<file path="src/rtl/alu_exec_unit.sv">
// alu_exec_unit: registered ALU stage with valid/ready on input and output.
// Define ALU_EXEC_SHIFT_EN to build the iterative sll/srl shifter.
module alu_exec_unit #(
  parameter int WIDTH = 32,
  parameter int SHW   = 5
) (
  input  logic             clk,
  input  logic             rst_n,
  input  logic             in_valid,
  output logic             in_ready,
  input  logic [2:0]       alu_ctrl,
  input  logic [WIDTH-1:0] op_a,
  input  logic [WIDTH-1:0] op_b,
  output logic             out_valid,
  input  logic             out_ready,
  output logic [WIDTH-1:0] result,
  output logic             zero,
  output logic             illegal
);

  if (SHW != $clog2(WIDTH)) begin : g_chk
    $error("SHW must equal clog2(WIDTH)");
  end

  typedef enum logic [1:0] {
    IDLE  = 2'd0,
    SHIFT = 2'd1,
    DONE  = 2'd2
  } state_t;

  state_t           state_q, state_d;
  logic [WIDTH-1:0] res_q, res_d;
  logic             zero_q, zero_d;
  logic             ill_q, ill_d;
  logic             accept;

  logic is_add, is_sub, is_and, is_or, is_slt;
  assign is_add = (alu_ctrl == 3'b000);
  assign is_sub = (alu_ctrl == 3'b001);
  assign is_and = (alu_ctrl == 3'b010);
  assign is_or  = (alu_ctrl == 3'b011);
  assign is_slt = (alu_ctrl == 3'b101);

`ifdef ALU_EXEC_SHIFT_EN
  logic             is_sll, is_srl;
  logic [SHW-1:0]   amt;
  logic [SHW-1:0]   cnt_q, cnt_d;
  logic             dir_q, dir_d;
  logic [WIDTH-1:0] sh_nxt;

  assign is_sll = (alu_ctrl == 3'b100);
  assign is_srl = (alu_ctrl == 3'b110);
  assign amt    = op_b[SHW-1:0];
  // dir_q=1 selects a right shift
  assign sh_nxt = dir_q ? (res_q >> 1) : (res_q << 1);
`endif

  logic [WIDTH-1:0] op_res;
  logic             op_ill;

  always_comb begin
    op_res = '0;
    op_ill = 1'b0;
    unique case (1'b1)
      is_add: op_res = op_a + op_b;
      is_sub: op_res = op_a - op_b;
      is_and: op_res = op_a & op_b;
      is_or:  op_res = op_a | op_b;
      is_slt: op_res = {{(WIDTH-1){1'b0}},
                        ($signed(op_a) < $signed(op_b))};
`ifdef ALU_EXEC_SHIFT_EN
      // amount 0 completes here; others iterate
      is_sll, is_srl: op_res = op_a;
`endif
      default: op_ill = 1'b1;
    endcase
  end

  assign in_ready  = rst_n &
                     ((state_q == IDLE) |
                      ((state_q == DONE) & out_ready));
  assign accept    = in_valid & in_ready;
  assign out_valid = (state_q == DONE);
  assign result    = res_q;
  assign zero      = zero_q;
  assign illegal   = ill_q;

  always_comb begin
    state_d = state_q;
    res_d   = res_q;
    zero_d  = zero_q;
    ill_d   = ill_q;
`ifdef ALU_EXEC_SHIFT_EN
    cnt_d   = cnt_q;
    dir_d   = dir_q;
`endif
    unique case (state_q)
      IDLE, DONE: begin
        if ((state_q == DONE) && out_ready)
          state_d = IDLE;
        if (accept) begin
          state_d = DONE;
          res_d   = op_res;
          zero_d  = (op_res == '0);
          ill_d   = op_ill;
`ifdef ALU_EXEC_SHIFT_EN
          if ((is_sll | is_srl) && (amt != '0)) begin
            state_d = SHIFT;
            res_d   = op_a;
            zero_d  = 1'b0;
            ill_d   = 1'b0;
            cnt_d   = amt;
            dir_d   = is_srl;
          end
`endif
        end
      end
`ifdef ALU_EXEC_SHIFT_EN
      SHIFT: begin
        res_d = sh_nxt;
        cnt_d = cnt_q - SHW'(1);
        if (cnt_q == SHW'(1)) begin
          state_d = DONE;
          zero_d  = (sh_nxt == '0);
        end
      end
`endif
      default: state_d = IDLE;
    endcase
  end

  always_ff @(posedge clk) begin
    if (!rst_n) begin
      state_q <= IDLE;
      res_q   <= '0;
      zero_q  <= 1'b0;
      ill_q   <= 1'b0;
`ifdef ALU_EXEC_SHIFT_EN
      cnt_q   <= '0;
      dir_q   <= 1'b0;
`endif
    end else begin
      state_q <= state_d;
      res_q   <= res_d;
      zero_q  <= zero_d;
      ill_q   <= ill_d;
`ifdef ALU_EXEC_SHIFT_EN
      cnt_q   <= cnt_d;
      dir_q   <= dir_d;
`endif
    end
  end

endmodule
</file>
<file path="config.mk">
export PLATFORM = ihp-sg13g2
export DESIGN_NAME = alu_exec_unit
export DESIGN_NICKNAME = d
export VERILOG_FILES = /design/src/rtl/alu_exec_unit.sv
export SDC_FILE = /design/constraint.sdc
export NUM_CORES = 1
export LEC_CHECK = 0
export BUFFER_PORTS_ARGS = -buffer_cell sg13g2_buf_4
export CAP_MARGIN = 10
export CORE_ASPECT_RATIO = 1.75
export CORE_UTILIZATION = 30
export CTS_CLUSTER_SIZE = 6
export DETAILED_ROUTE_END_ITERATION = 12
export SYNTH_ARGS = -nofsm -noshare
export SYNTH_HDL_FRONTEND = slang
export SYNTH_SLANG_ARGS = --single-unit
export TNS_END_PERCENT = 30
</file>
<file path="constraint.sdc">
create_clock -name clk -period 2.3 [get_ports clk]
set_input_delay 0.115 -clock clk [delete_from_list [all_inputs] [get_ports clk]]
set_output_delay 0.115 -clock clk [all_outputs]
set_load 0.02 [all_outputs]
</file>
Word-level counts from Yosys, hierarchy flattened
Index checks and enable logic that the tools add are counted.

word-level totals
  bits in read-only memories = 0
  input bits = 71
  word-level logic and storage cells = 30
  bits in latches = 0
  output and inout bits = 36
  bits in writable memories = 0
  register bits after elaboration = 35
  memories = 0

cells by class
  bitwise operators = 6
  div/mod/pow operators = 0
  shift operators = 0
  reduce and logical (&&, ||, !) cells = 9
  eq/ne operators = 4
  $mul = 0
  muxes and demuxes = 4
  $add $sub $neg = 2
  order comparisons = 1

operators by type and width
  operator                                                                number
  32-bit one-hot mux with 5 select lines                                  1
  32-bit adder                                                            1
  32-bit AND                                                              1
  32-bit logical NOT                                                      1
  32-bit less-than comparator                                             1
  32-bit bitwise OR                                                       1
  32-bit subtractor                                                       1
  3-bit by 2-bit equality test with 1-bit output (second input constant)  2
  5-bit OR reduction                                                      1
  2-bit two-way mux                                                       2
  2-bit AND reduction                                                     2
  1-bit AND                                                               3
  3-bit by 1-bit equality test with 1-bit output (second input constant)  1
  3-bit equality test (second input constant)                             1
  3-bit logical NOT                                                       1
  2-bit logical NOT                                                       1
  2-bit nonzero test                                                      1
  2-bit OR reduction                                                      1
  1-bit logical AND                                                       1
  1-bit two-way mux                                                       1
  1-bit bitwise OR                                                        1

Longest topological paths before layout
Gate-level depths: netlist of the first run.

  depth in word-level cells = 5
  mapped depth = 19
  gate-level depth less buffers = 15

Least setup slack after synthesis of the first run
No wires, ideal clock.

  kind = input to register
  start point = in op_b[5]
  end point = reg zero_q (netlist: zero)
  buffers on the path = 3
  arrival time = 2263 ps
  setup slack = -91 ps
  library setup time = 128 ps
  stages = 18
  data required time = 2172 ps
  path through = buf_2 -> xnor2_1 -> nor4_1 -> a221oi_1 -> buf_2 -> o21ai_1 -> and2_1 -> buf_2 -> a221oi_1 -> nor4_2 -> a21o_1 -> o21ai_1 -> xor2_1 -> a221oi_1 -> nand4_1 -> nor4_1 -> nand3_1 -> o21ai_1

on the way
  word-level cells in the longest chain between the ends = 3

ends and longest elaborated chain
  item                                       RTL line  source
  start, declared                            13        input logic [WIDTH-1:0] op_b,
  32-bit subtractor (tied with other cells)  66        is_sub: op_res = op_a - op_b;
  32-bit one-hot mux with 5 select lines *   64        unique case (1'b1)
  32-bit logical NOT *                       104       zero_d = (op_res == '0);
  end signal, assigned                       145       zero_q <= zero_d;
  end, declared                              33        logic zero_q, zero_d;

Every way passes the cells marked *; elsewhere a longest branch is shown, timed or not.
A chain may end at the register's enable or synchronous reset.

Worst setup path in the final report of the first run
  start point = in op_b[0]
  end point = reg zero_q (netlist: zero)

Same word-level chain as after synthesis.

==> results of run 1 <==
==> stage by stage <==
| stage | cell area (µm²) | setup TNS [ns] |
|---|---|---|
| 2_1_floorplan | 11830 | -0.02574 |
| 3_3_place_gp | 14040 | -1.945 |
| 3_5_place_dp | 14040 | -2.510 |
| 4_1_cts | 14410 | -0.9585 |
| 5_1_grt | 14480 | -2.929 |
| 6_report | 14480 | -1.118 |
==> power breakdown <==
part / internal [W] / total [W] / switching (W)
clock: 0.000293 / 0.000473 / 0.000178
sequential: 0.000877 / 0.000893 / 0.0000156
combinational: 0.000469 / 0.00106 / 0.000588
total: 0.00164 / 0.00242 / 0.000781
==> worst min-delay path by stage <==
stage / from / end / slack [ns] / depth (start not counted)
global route: in_valid / state_q[1]$_SDFFE_PN0P_ / 0.18 / 3
finish: in_valid / state_q[1]$_SDFFE_PN0P_ / 0.19 / 3
detailed placement: result[29]$_SDFFE_PN0P_ / result[29]$_SDFFE_PN0P_ / 0.28 / 2
CTS: in_valid / state_q[1]$_SDFFE_PN0P_ / 0.18 / 3
global placement: result[16]$_SDFFE_PN0P_ / result[16]$_SDFFE_PN0P_ / 0.28 / 2
floorplan: in_valid / state_q[1]$_SDFFE_PN0P_ / 0.28 / 2
==> cell usage in the layout, fill, tap and decap left out, drive strengths merged <==
cell type and instances:
a21o 26, a21oi 87, a221oi 40, a22oi 27, and2 29, and3 8, and4 6, buf 395
dfrbpq 35, inv 61, mux2 15, nand2 92, nand2b 35, nand3 60, nand3b 6, nand4 10
nor2 81, nor2b 27, nor3 28, nor4 16, o21ai 140, or2 14, or3 9, or4 4
tiehi 35, xnor2 39, xor2 17
==> registers in the layout, summed over array words and instances (netlist names) <==
name and count:
illegal 1, result 32, state_q 1, zero 1
==> worst min-delay path, stage by stage <==
cell and delay (ns):
buf_4 0.06, nand2b_1 0.07, and2_1 0.07
==> metal layers <==
metal | vias to the layer above | global-route usage | part of all wire | wire [µm]
Metal1 | 4192 | - | - | -
Metal3 | 386 | 0.09561 | 0.35 | 11410
Metal4 | 0 | 0.002663 | 0.082 | 2696
Metal5 | - | 0 | 0 | 0
Metal2 | 3663 | 0.2436 | 0.57 | 18950
==> logic make-up (layout without fill, tap and decap cells) <==
logic type	after synthesis	count (layout)
flip-flops	35	35
buffers and inverters	169	456
other	1	35
AO/OA/AOI/OAI	320	320
XOR/XNOR	56	56
AND/OR/NAND/NOR	425	425
multiplexers	15	15
==> cell type report <==
| type | instances | area [µm²] | share of cell area |
|---|---|---|---|
| Clock buffer | 9 | 212.3 | 0.01466 |
| Clock inverter | 5 | 27.22 | 0.001879 |
| Inverter | 56 | 333.9 | 0.02305 |
| Multi-Input combinational cell | 816 | 8246 | 0.5695 |
| Sequential cell | 35 | 1715 | 0.1184 |
| Tie cell | 35 | 254.0 | 0.01754 |
| Timing Repair Buffer | 386 | 3692 | 0.2550 |
==> what timing repair did <==
| item | in CTS | in global routing |
|---|---|---|
| gates resized for setup | 9 | 8 |
| hold buffers | 0 | 0 |
| setup endpoints to repair | 6 | 11 |
| setup buffers | 6 | 5 |
| pin swaps | 16 | 20 |
==> flow_summary_export.csv, run 1 <==
group,metric,value,unit
layout,layout-drive-gt1-share,0.1282,
logic_synthesis,synth_comb_area_leader,"simple AND/OR/NAND/NOR gates",
critical_path,critical_path.max_stage_delay,0.22,ns
place,io_buffers,106,
logic_synthesis,synth-xor-area-share,0.07026,
floorplanning,core.rowCount,68,
power_and_ir_drop,power,0.002422,W
sta,finalClockSkew,0.0009210,ns
route,dr.pass1.iters,5,
critical_path,crit_top_cell,"nand3_1",
critical_path,rr_startpoint,"state_q[1]$_SDFFE_PN0P_",
logic_synthesis,syn_area,11570,µm²
logic_synthesis,ys_warn_count,1,
sta,slew_headroom,0.8727,
layout,fin_nets,1410,
logic_synthesis,synth_top_flop_cell,"dfrbpq_1",
critical_path,rr_worst_depth,10,
sta,period_needed,2.597,ns
layout,num_antenna_cells,0,
logic_synthesis,yosys-top-cells-area,"dfrbpq_1 15%, o21ai_1 11%, a21oi_1 6.8%",
route,wl_per_cell,24.63,µm
critical_path,startpoint,"op_b[0]",
floorplanning,die_area,54080,µm²
critical_path,critPathSlowestCell,"o21ai_1",
floorplanning,die_w,183.5,µm
logic_synthesis,synthSimpleGateAreaFrac,0.3312,
clock_network,clock-root-buffer,"buf_8",
critical_path,critPathBufInv,4,
logic_synthesis,yosysSeqAreaShare,0.1482,
logic_synthesis,syn_inst,1021,
logic_synthesis,synth_compound_area_frac,0.2820,
floorplanning,ios,107,
critical_path,r2r-end,"zero$_SDFFE_PN0P_",
layout,area_growth_syn_to_layout,25.15,%
critical_path,cp_max_fo,4,
grt,grt_max_degree,9,
outcome,status,"finished, violations left",
place,dpl.hpwl,28.52,mm
route,via_count,8241,
place,globalplace.congestion,0.5101,
route,viasPerCell,6.141,
floorplanning,taps,0,
min_path,hp-class,"in2reg",
critical_path,r2r_setup_slack,0.78,ns
clock_network,cts_max_level,3,
clock_network,clock-sinks,35,
critical_path,path_depth,19,
outcome,violations,"negative setup slack",
critical_path,crit_type,"in2reg",
route,drc,0,
sta,finalSetupViolations,7,
logic_synthesis,synthMuxAreaShare,0.02368,
power_and_ir_drop,p_leak,1521,nW
clock_network,cts_tree,"built",
sta,post-route-period-util,1.129,
floorplanning,core,38000,µm²
route,ant_nets,0,
route,drtIter0Drc,793,
critical_path,worstPathArrival,2.64,ns
grt,grt_pass1_vias,7455,
grt,grt_overflow,0,
floorplanning,chipHeight,294.8,µm
layout,final_cells,1342,
clock_network,worstSkewPairLatency,0.17,ns
logic_synthesis,yosysMostFrequentCell,"o21ai_1",
floorplanning,initial_core_util,0.3045,
clock_network,cts_buffer_depth,2,
logic_synthesis,synth_top_area_cell,"dfrbpq_1",
sta,rsz0062_at_grt,"yes",
power_and_ir_drop,power.density,167.2,nW/µm²
sta,fin_ws,-0.2971,ns
sta,slew_violations,0,
critical_path,cp.required,2.34,ns
logic_synthesis,synthTopCellsByCount,"140 x o21ai_1, 92 x nand2_1, 87 x a21oi_1",
sta,tightest_slew,0.3192,ns
layout,post-route-util,0.3811,
sta,holdWs,0.1858,ns
run,max_cap_viol_count,0,
clock_network,clk_pin_slew,0.03,ns
place,dp_slack,-0.5402,ns
critical_path,critical-path-top-delay-family,"compound AO/OA/AOI/OAI gates",
route,routed_wl,33.05,mm
layout,nFillCells,2628,
logic_synthesis,synth.top_cell.area_share,0.1482,
critical_path,critPathCaptureType,"flop",
sta,timing.fmax,0.3850,GHz
grt,track_usage,0.08104,
critical_path,path_cells,"buf_16 -> buf_16 -> nand3_1 -> a22oi_1 -> a221oi_1 -> o21ai_1 -> nand3_1 -> buf_1 -> a21o_1 -> and4_1 -> buf_1 -> a221oi_1 -> xnor2_1 -> a21oi_1 -> nand2b_1 -> or4_1 -> nor4_2 -> nand3_1 -> o21ai_1",
logic_synthesis,syn_avg_cell_area,11.33,µm²
logic_synthesis,synth_seq_cells,35,
sta,drv_fanout,0,
critical_path,start_kind,"primary input",
power_and_ir_drop,ir_drop,5.837,mV
sta,hold_viol,0,
place,placed_cells,1319,
critical_path,crit_path_end,"zero$_SDFFE_PN0P_",
logic_synthesis,synth_cell_type_count,42,
grt,grt_antenna_before_repair,0,
grt,grt_pass1_wl,50.35,mm
clock_network,numCtsBuffers,9,
No activity file was read; power rests on OpenSTA's default activity.
==> run 2: changes to the inputs <==
--- a/config.mk
+++ b/config.mk
@@ -8,8 +8,9 @@
 export BUFFER_PORTS_ARGS = -buffer_cell sg13g2_buf_4
 export CAP_MARGIN = 10
 export CORE_ASPECT_RATIO = 1.75
+export CORE_MARGIN = 24
 export CORE_UTILIZATION = 30
-export CTS_CLUSTER_SIZE = 6
+export CTS_CLUSTER_SIZE = 7
 export DETAILED_ROUTE_END_ITERATION = 12
 export SYNTH_ARGS = -nofsm -noshare
 export SYNTH_HDL_FRONTEND = slang
==> run 2 against run 1 <==
  * The flow still finishes with violations (negative setup slack)
  * Design area is 0.95% higher
  * Fmax increased by 8.6%
  * Power increased by 1.1%
  * First-iteration DRC count fell by 7.2%
  * Largest cell class unchanged
==> flow_summary_export.csv, run 2 (synthesis results as in run 1) <==
group,metric,value,unit
layout,largest_register_ffs,32,
floorplanning,core.rowCount,68,
floorplanning,taps,0,
clock_network,worstSkewPairLatency,0.17,ns
sta,slew_violations,0,
floorplanning,core,38120,µm²
route,ant_nets,0,
layout,num_antenna_cells,0,
layout,layout-drive-gt1-share,0.1350,
grt,grt_antenna_before_repair,0,
floorplanning,ios,107,
place,globalplace.congestion,0.5278,
route,drtIter0Drc,736,
critical_path,crit_type,"in2reg",
sta,fin_ws,-0.09226,ns
critical_path,cp.required,2.34,ns
sta,post-route-period-util,1.040,
clock_network,clock-root-buffer,"buf_8",
place,io_buffers,106,
clock_network,clock-sinks,35,
route,via_count,8303,
sta,period_needed,2.392,ns
sta,rsz0062_at_grt,"yes",
power_and_ir_drop,ir_drop,3.012,mV
grt,grt_max_degree,9,
clock_network,cts_buffer_depth,2,
route,routed_wl,34.25,mm
route,dr.pass1.iters,5,
power_and_ir_drop,p_leak,1518,nW
route,drc,0,
floorplanning,die_area,60470,µm²
clock_network,cts_max_level,3,
run,max_cap_viol_count,0,
sta,finalClockSkew,0.002700,ns
grt,track_usage,0.07331,
sta,hold_viol,0,
sta,fin_setup_tns,-0.2230,ns
min_path,hp-class,"in2reg",
sta,tightest_slew,0.3112,ns
floorplanning,initial_core_util,0.3035,
layout,area_growth_syn_to_layout,26.34,%
sta,slew_headroom,0.8759,
clock_network,numCtsBuffers,9,
clock_network,cts-hold-fix-buffers,0,
layout,final_common_cell,"buf_1",
sta,drv_fanout,0,
outcome,status,"finished, violations left",
floorplanning,chipHeight,307.8,µm
grt,grt_overflow,0,
sta,finalSetupViolations,3,
critical_path,worstPathArrival,2.43,ns
power_and_ir_drop,power,0.002448,W
clock_network,clk_pin_slew,0.03,ns
power_and_ir_drop,power.density,167.5,nW/µm²
route,viasPerCell,6.123,
floorplanning,die_w,196.5,µm
critical_path,cp_max_fo,4,
grt,grt_pass1_vias,7510,
critical_path,start_kind,"primary input",
route,wl_per_cell,25.26,µm
place,dpl.hpwl,29.84,mm
grt,grt_pass1_wl,51.08,mm
layout,layout_common_cells,"261 x buf_1, 140 x o21ai_1, 106 x buf_4",
outcome,violations,"negative setup slack",
sta,timing.fmax,0.4180,GHz
layout,fin_nets,1424,
clock_network,cts_tree,"built",
critical_path,critPathCaptureType,"flop",
[run 2: cell types whose count changed in the layout (fill, tap and decap cells not counted), sizes merged]
cell  previous run  this run
buf            395       409
[run 2: per-layer routing]
| metal | GRT usage | vias up | routed length, µm |
|---|---|---|---|
| Metal2 | 0.2107 | 3669 | 18490 |
| Metal5 | 0 | - | 8 |
| Metal3 | 0.08949 | 415 | 12030 |
| Metal4 | 0.008366 | 4 | 3724 |
| Metal1 | - | 4215 | - |
[run 2: what timing repair did]
item | 4_1_cts | 5_1_grt
pin swaps | 9 | 31
endpoints found under the setup margin | 5 | 8
setup buffers | 10 | 9
gates resized for setup | 4 | 16
[run 2: area by class of cell]
cell class | count | area (µm²)
fill | 2643 | 23510
multi-input combinational | 816 | 8234
timing repair buffer | 400 | 3841
sequential | 35 | 1715
inverter | 56 | 335.7
tie | 35 | 254.0
clock buffer | 9 | 212.3
clock inverter | 5 | 27.22
[run 2: path summary, 6_finish.rpt]
path                            from                      end  slack, ns  depth (start not counted)
max reg2reg  state_q[1]$_SDFFE_PN0P_   result[1]$_SDFFE_PN0P_       0.76                          8
min reg2reg  result[18]$_SDFFE_PN0P_  result[18]$_SDFFE_PN0P_       0.29                          2
min                         in_valid  state_q[1]$_SDFFE_PN0P_       0.19                          3
max                          op_b[1]        zero$_SDFFE_PN0P_      -0.09                         18
[run 2: stage by stage]
step,cells,setup slack (ns),instance area [µm²],hold WS (ns),util
2_1_floorplan,1055,-0.02574,11830,0.2817,-
3_3_place_gp,1323,-0.3114,14110,0.2827,0.3701
3_5_place_dp,1323,-0.3436,14110,0.2862,0.3701
4_1_cts,1347,-0.06318,14440,0.1801,0.3789
5_1_grt,1356,-0.2539,14620,0.1855,0.3834
6_report,1356,-0.09226,14620,0.1873,0.3834
[run 2: power by group]
part / switching [W] / total [W] / internal [W]
Clock: 0.000172 / 0.000467 / 0.000293
Sequential: 0.0000175 / 0.000895 / 0.000877
Combinational: 0.000600 / 0.00109 / 0.000487
[run 2: worst max-delay path, stage by stage]
cell,delay [ns]
buf_4,0.07
nand3_1,0.12
a22oi_1,0.16
a221oi_1,0.12
buf_2,0.12
o21ai_1,0.16
and2_1,0.15
a221oi_1,0.11
nor4_2,0.23
a21o_1,0.16
o21ai_1,0.06
xor2_1,0.11
a221oi_1,0.14
buf_2,0.13
nand4_1,0.18
nor4_2,0.12
nand3_1,0.10
o21ai_1,0.09
==> run 3: changes to the inputs <==
--- a/config.mk
+++ b/config.mk
@@ -12,6 +12,7 @@
 export CORE_UTILIZATION = 30
 export CTS_CLUSTER_SIZE = 7
 export DETAILED_ROUTE_END_ITERATION = 12
+export REMOVE_ABC_BUFFERS = 1
 export SYNTH_ARGS = -nofsm -noshare
 export SYNTH_HDL_FRONTEND = slang
 export SYNTH_SLANG_ARGS = --single-unit
==> run 3 against run 2 <==
  * The flow still finishes with violations (negative setup slack)
  * Critical path type unchanged
  * Setup slack got worse by 0.053 ns
  * Final cell count rose by 1.7%
  * Global-route usage increased by 0.37 points
  * Clock power increased by 6.0%
  * Power increased by 1.3%
  * Critical endpoint unchanged
  * Via count grew 2.6%
  * First-iteration DRC count shrank 1.4%
  * Design area up 1.6%
  * Sequential power hardly changed
  * Utilization rose by 0.59 points
  * Clock skew rose by 0.0027 ns
==> flow_summary_export.csv, run 3 (synthesis results as in run 1) <==
group,metric,value,unit
route,route.metal4.wl,4.135,mm
route,drc,0,
sta,fin_setup_tns,-0.5345,ns
critical_path,cp_max_fo,5,
critical_path,worstPathArrival,2.50,ns
layout,num_antenna_cells,0,
clock_network,numCtsBuffers,9,
sta,hold_viol,0,
route,ant_nets,0,
place,dpl-instance-area,14180,µm²
layout,stdcell_area,14850,µm²
place,io_buffers,106,
critical_path,critPathSlowestCell,"a221oi_1",
layout,layout-drive-gt1-share,0.1479,
critical_path,path_cells,"buf_8 -> buf_2 -> nor2b_2 -> a221oi_1 -> a221oi_1 -> nand2b_2 -> buf_1 -> nand3_1 -> buf_1 -> a21oi_1 -> a21oi_2 -> or2_1 -> buf_1 -> o21ai_1 -> a21oi_1 -> a21o_1 -> or4_1 -> nor4_2 -> nand3_1 -> o21ai_1",
floorplanning,core,38120,µm²
floorplanning,ios,107,
floorplanning,chipHeight,307.8,µm
layout,layout_common_cells,"273 x buf_1, 140 x o21ai_1, 106 x buf_4",
route,wl_metal3,12.17,mm
critical_path,cp.required,2.35,ns
power_and_ir_drop,ir_drop,7.273,mV
sta,holdWs,0.1850,ns
power_and_ir_drop,power.density,167.0,nW/µm²
critical_path,r2r_setup_slack,0.77,ns
clock_network,worstSkewPairLatency,0.19,ns
route,dr.pass1.iters,4,
sta,timing.fmax,0.4090,GHz
sta,slew_violations,0,
sta,fin_ws,-0.1448,ns
grt,grt_pass1_wl,53.01,mm
clock_network,cts_tree,"built",
floorplanning,die_area,60470,µm²
power_and_ir_drop,p_leak,1506,nW
layout,largest_register_ffs,32,
route,drtIter0Drc,726,
route,routed_wl,35.07,mm
route,top_layer,"Metal5",
run,max_cap_viol_count,0,
critical_path,crit_top_cell,"buf_1",
sta,tightest_slew,0.3629,ns
clock_network,clock-root-buffer,"buf_8",
outcome,violations,"negative setup slack",
critical_path,critPathCaptureType,"flop",
critical_path,start_kind,"primary input",
critical_path,critical-path-top-delay-family,"simple AND/OR/NAND/NOR gates",
clock_network,cts_max_level,3,
sta,finalSetupViolations,7,
outcome,status,"finished, violations left",
sta,period_needed,2.445,ns
place,dpl.hpwl,30.09,mm
clock_network,cts-hold-fix-buffers,0,
critical_path,path_depth,20,
layout,area_growth_syn_to_layout,28.30,%
route,wl_per_cell,25.43,µm
grt,track_usage,0.07699,
floorplanning,core.rowCount,68,
critical_path,rr_worst_depth,10,
sta,rsz0062_at_grt,"yes",
route,metal2_length,18.72,mm
sta,slew_headroom,0.8553,
grt,grt_max_degree,9,
sta,drv_fanout,0,
grt,grt_overflow,0,
layout,final_common_cell,"buf_1",
layout,fin_nets,1447,
sta,finalClockSkew,0.005379,ns
min_path,min_path_cells,3,
min_path,hp-class,"in2reg",
critical_path,critical_path.max_stage_delay,0.26,ns
floorplanning,taps,0,
critical_path,critPathBufInv,5,
route,via_count,8519,
clock_network,clock-sinks,35,
clock_network,cts_buffer_depth,2,
clock_network,clk_pin_slew,0.03,ns
floorplanning,die_w,196.5,µm
floorplanning,initial_core_util,0.3035,
route,viasPerCell,6.178,
layout,post-route-util,0.3894,
grt,grt_antenna_before_repair,0,
critical_path,crit_type,"in2reg",
place,globalplace.congestion,0.5217,
grt,grt_pass1_vias,7730,
sta,post-route-period-util,1.063,
==> run 3: cell types whose count changed in the layout (fill, tap and decap cells not counted), sizes merged <==
cell / change
buf: +23
==> run 3: final cells by class <==
class / instances / area, µm²
tie: 35 / 254.0
sequential: 35 / 1715
clock inverter: 5 / 27.22
inverter: 56 / 335.7
timing repair buffer: 423 / 3999
clock buffer: 9 / 212.3
multi-input combinational: 816 / 8303
fill: 2617 / 23280
==> run 3: final timing paths <==
check	start	to
setup / recovery	op_b[2]	zero$_SDFFE_PN0P_
hold / removal	in_valid	state_q[1]$_SDFFE_PN0P_
setup reg to reg	state_q[1]$_SDFFE_PN0P_	zero$_SDFFE_PN0P_
hold reg to reg	result[29]$_SDFFE_PN0P_	result[29]$_SDFFE_PN0P_
==> run 3: routing by layer <==
metal   global-route usage  vias up
Metal5                   0        -
Metal4             0.01255        4
Metal3             0.09329      449
Metal2              0.2184     3797
Metal1                   -     4269
==> run 3: worst register-to-register path: stages (launching register included) <==
cell	delay, ns
dfrbpq_1	0.18
nand2b_1	0.05
and2_1	0.10
nand2_1	0.15
nor2_1	0.10
o21ai_1	0.09
nor4_2	0.15
nand4_1	0.18
nor4_2	0.18
nand3_1	0.12
o21ai_1	0.09
==> run 3: what timing repair did <==
action / 4_1_cts / 5_1_grt
resized for setup: 20 / 16
setup buffers: 20 / 11
setup endpoints to repair: 6 / 10
pin swaps: 29 / 21
==> run 3: through the flow <==
| stage | total power (W) | instances | setup WS [ns] |
|---|---|---|---|
| floorplan | 0.001429 | 942 | -0.2697 |
| global placement | 0.001924 | 1335 | -0.5202 |
| detailed placement | 0.001939 | 1335 | -0.5487 |
| CTS | 0.002472 | 1369 | -0.1022 |
| global route | 0.002634 | 1379 | -0.3571 |
| finish | 0.002479 | 1379 | -0.1448 |
==> run 3: power by group <==
part	total, W	internal [W]	switching [W]
clock network	0.000495	0.000294	0.000200
registers	0.000892	0.000876	0.0000151
logic	0.00109	0.000490	0.000602
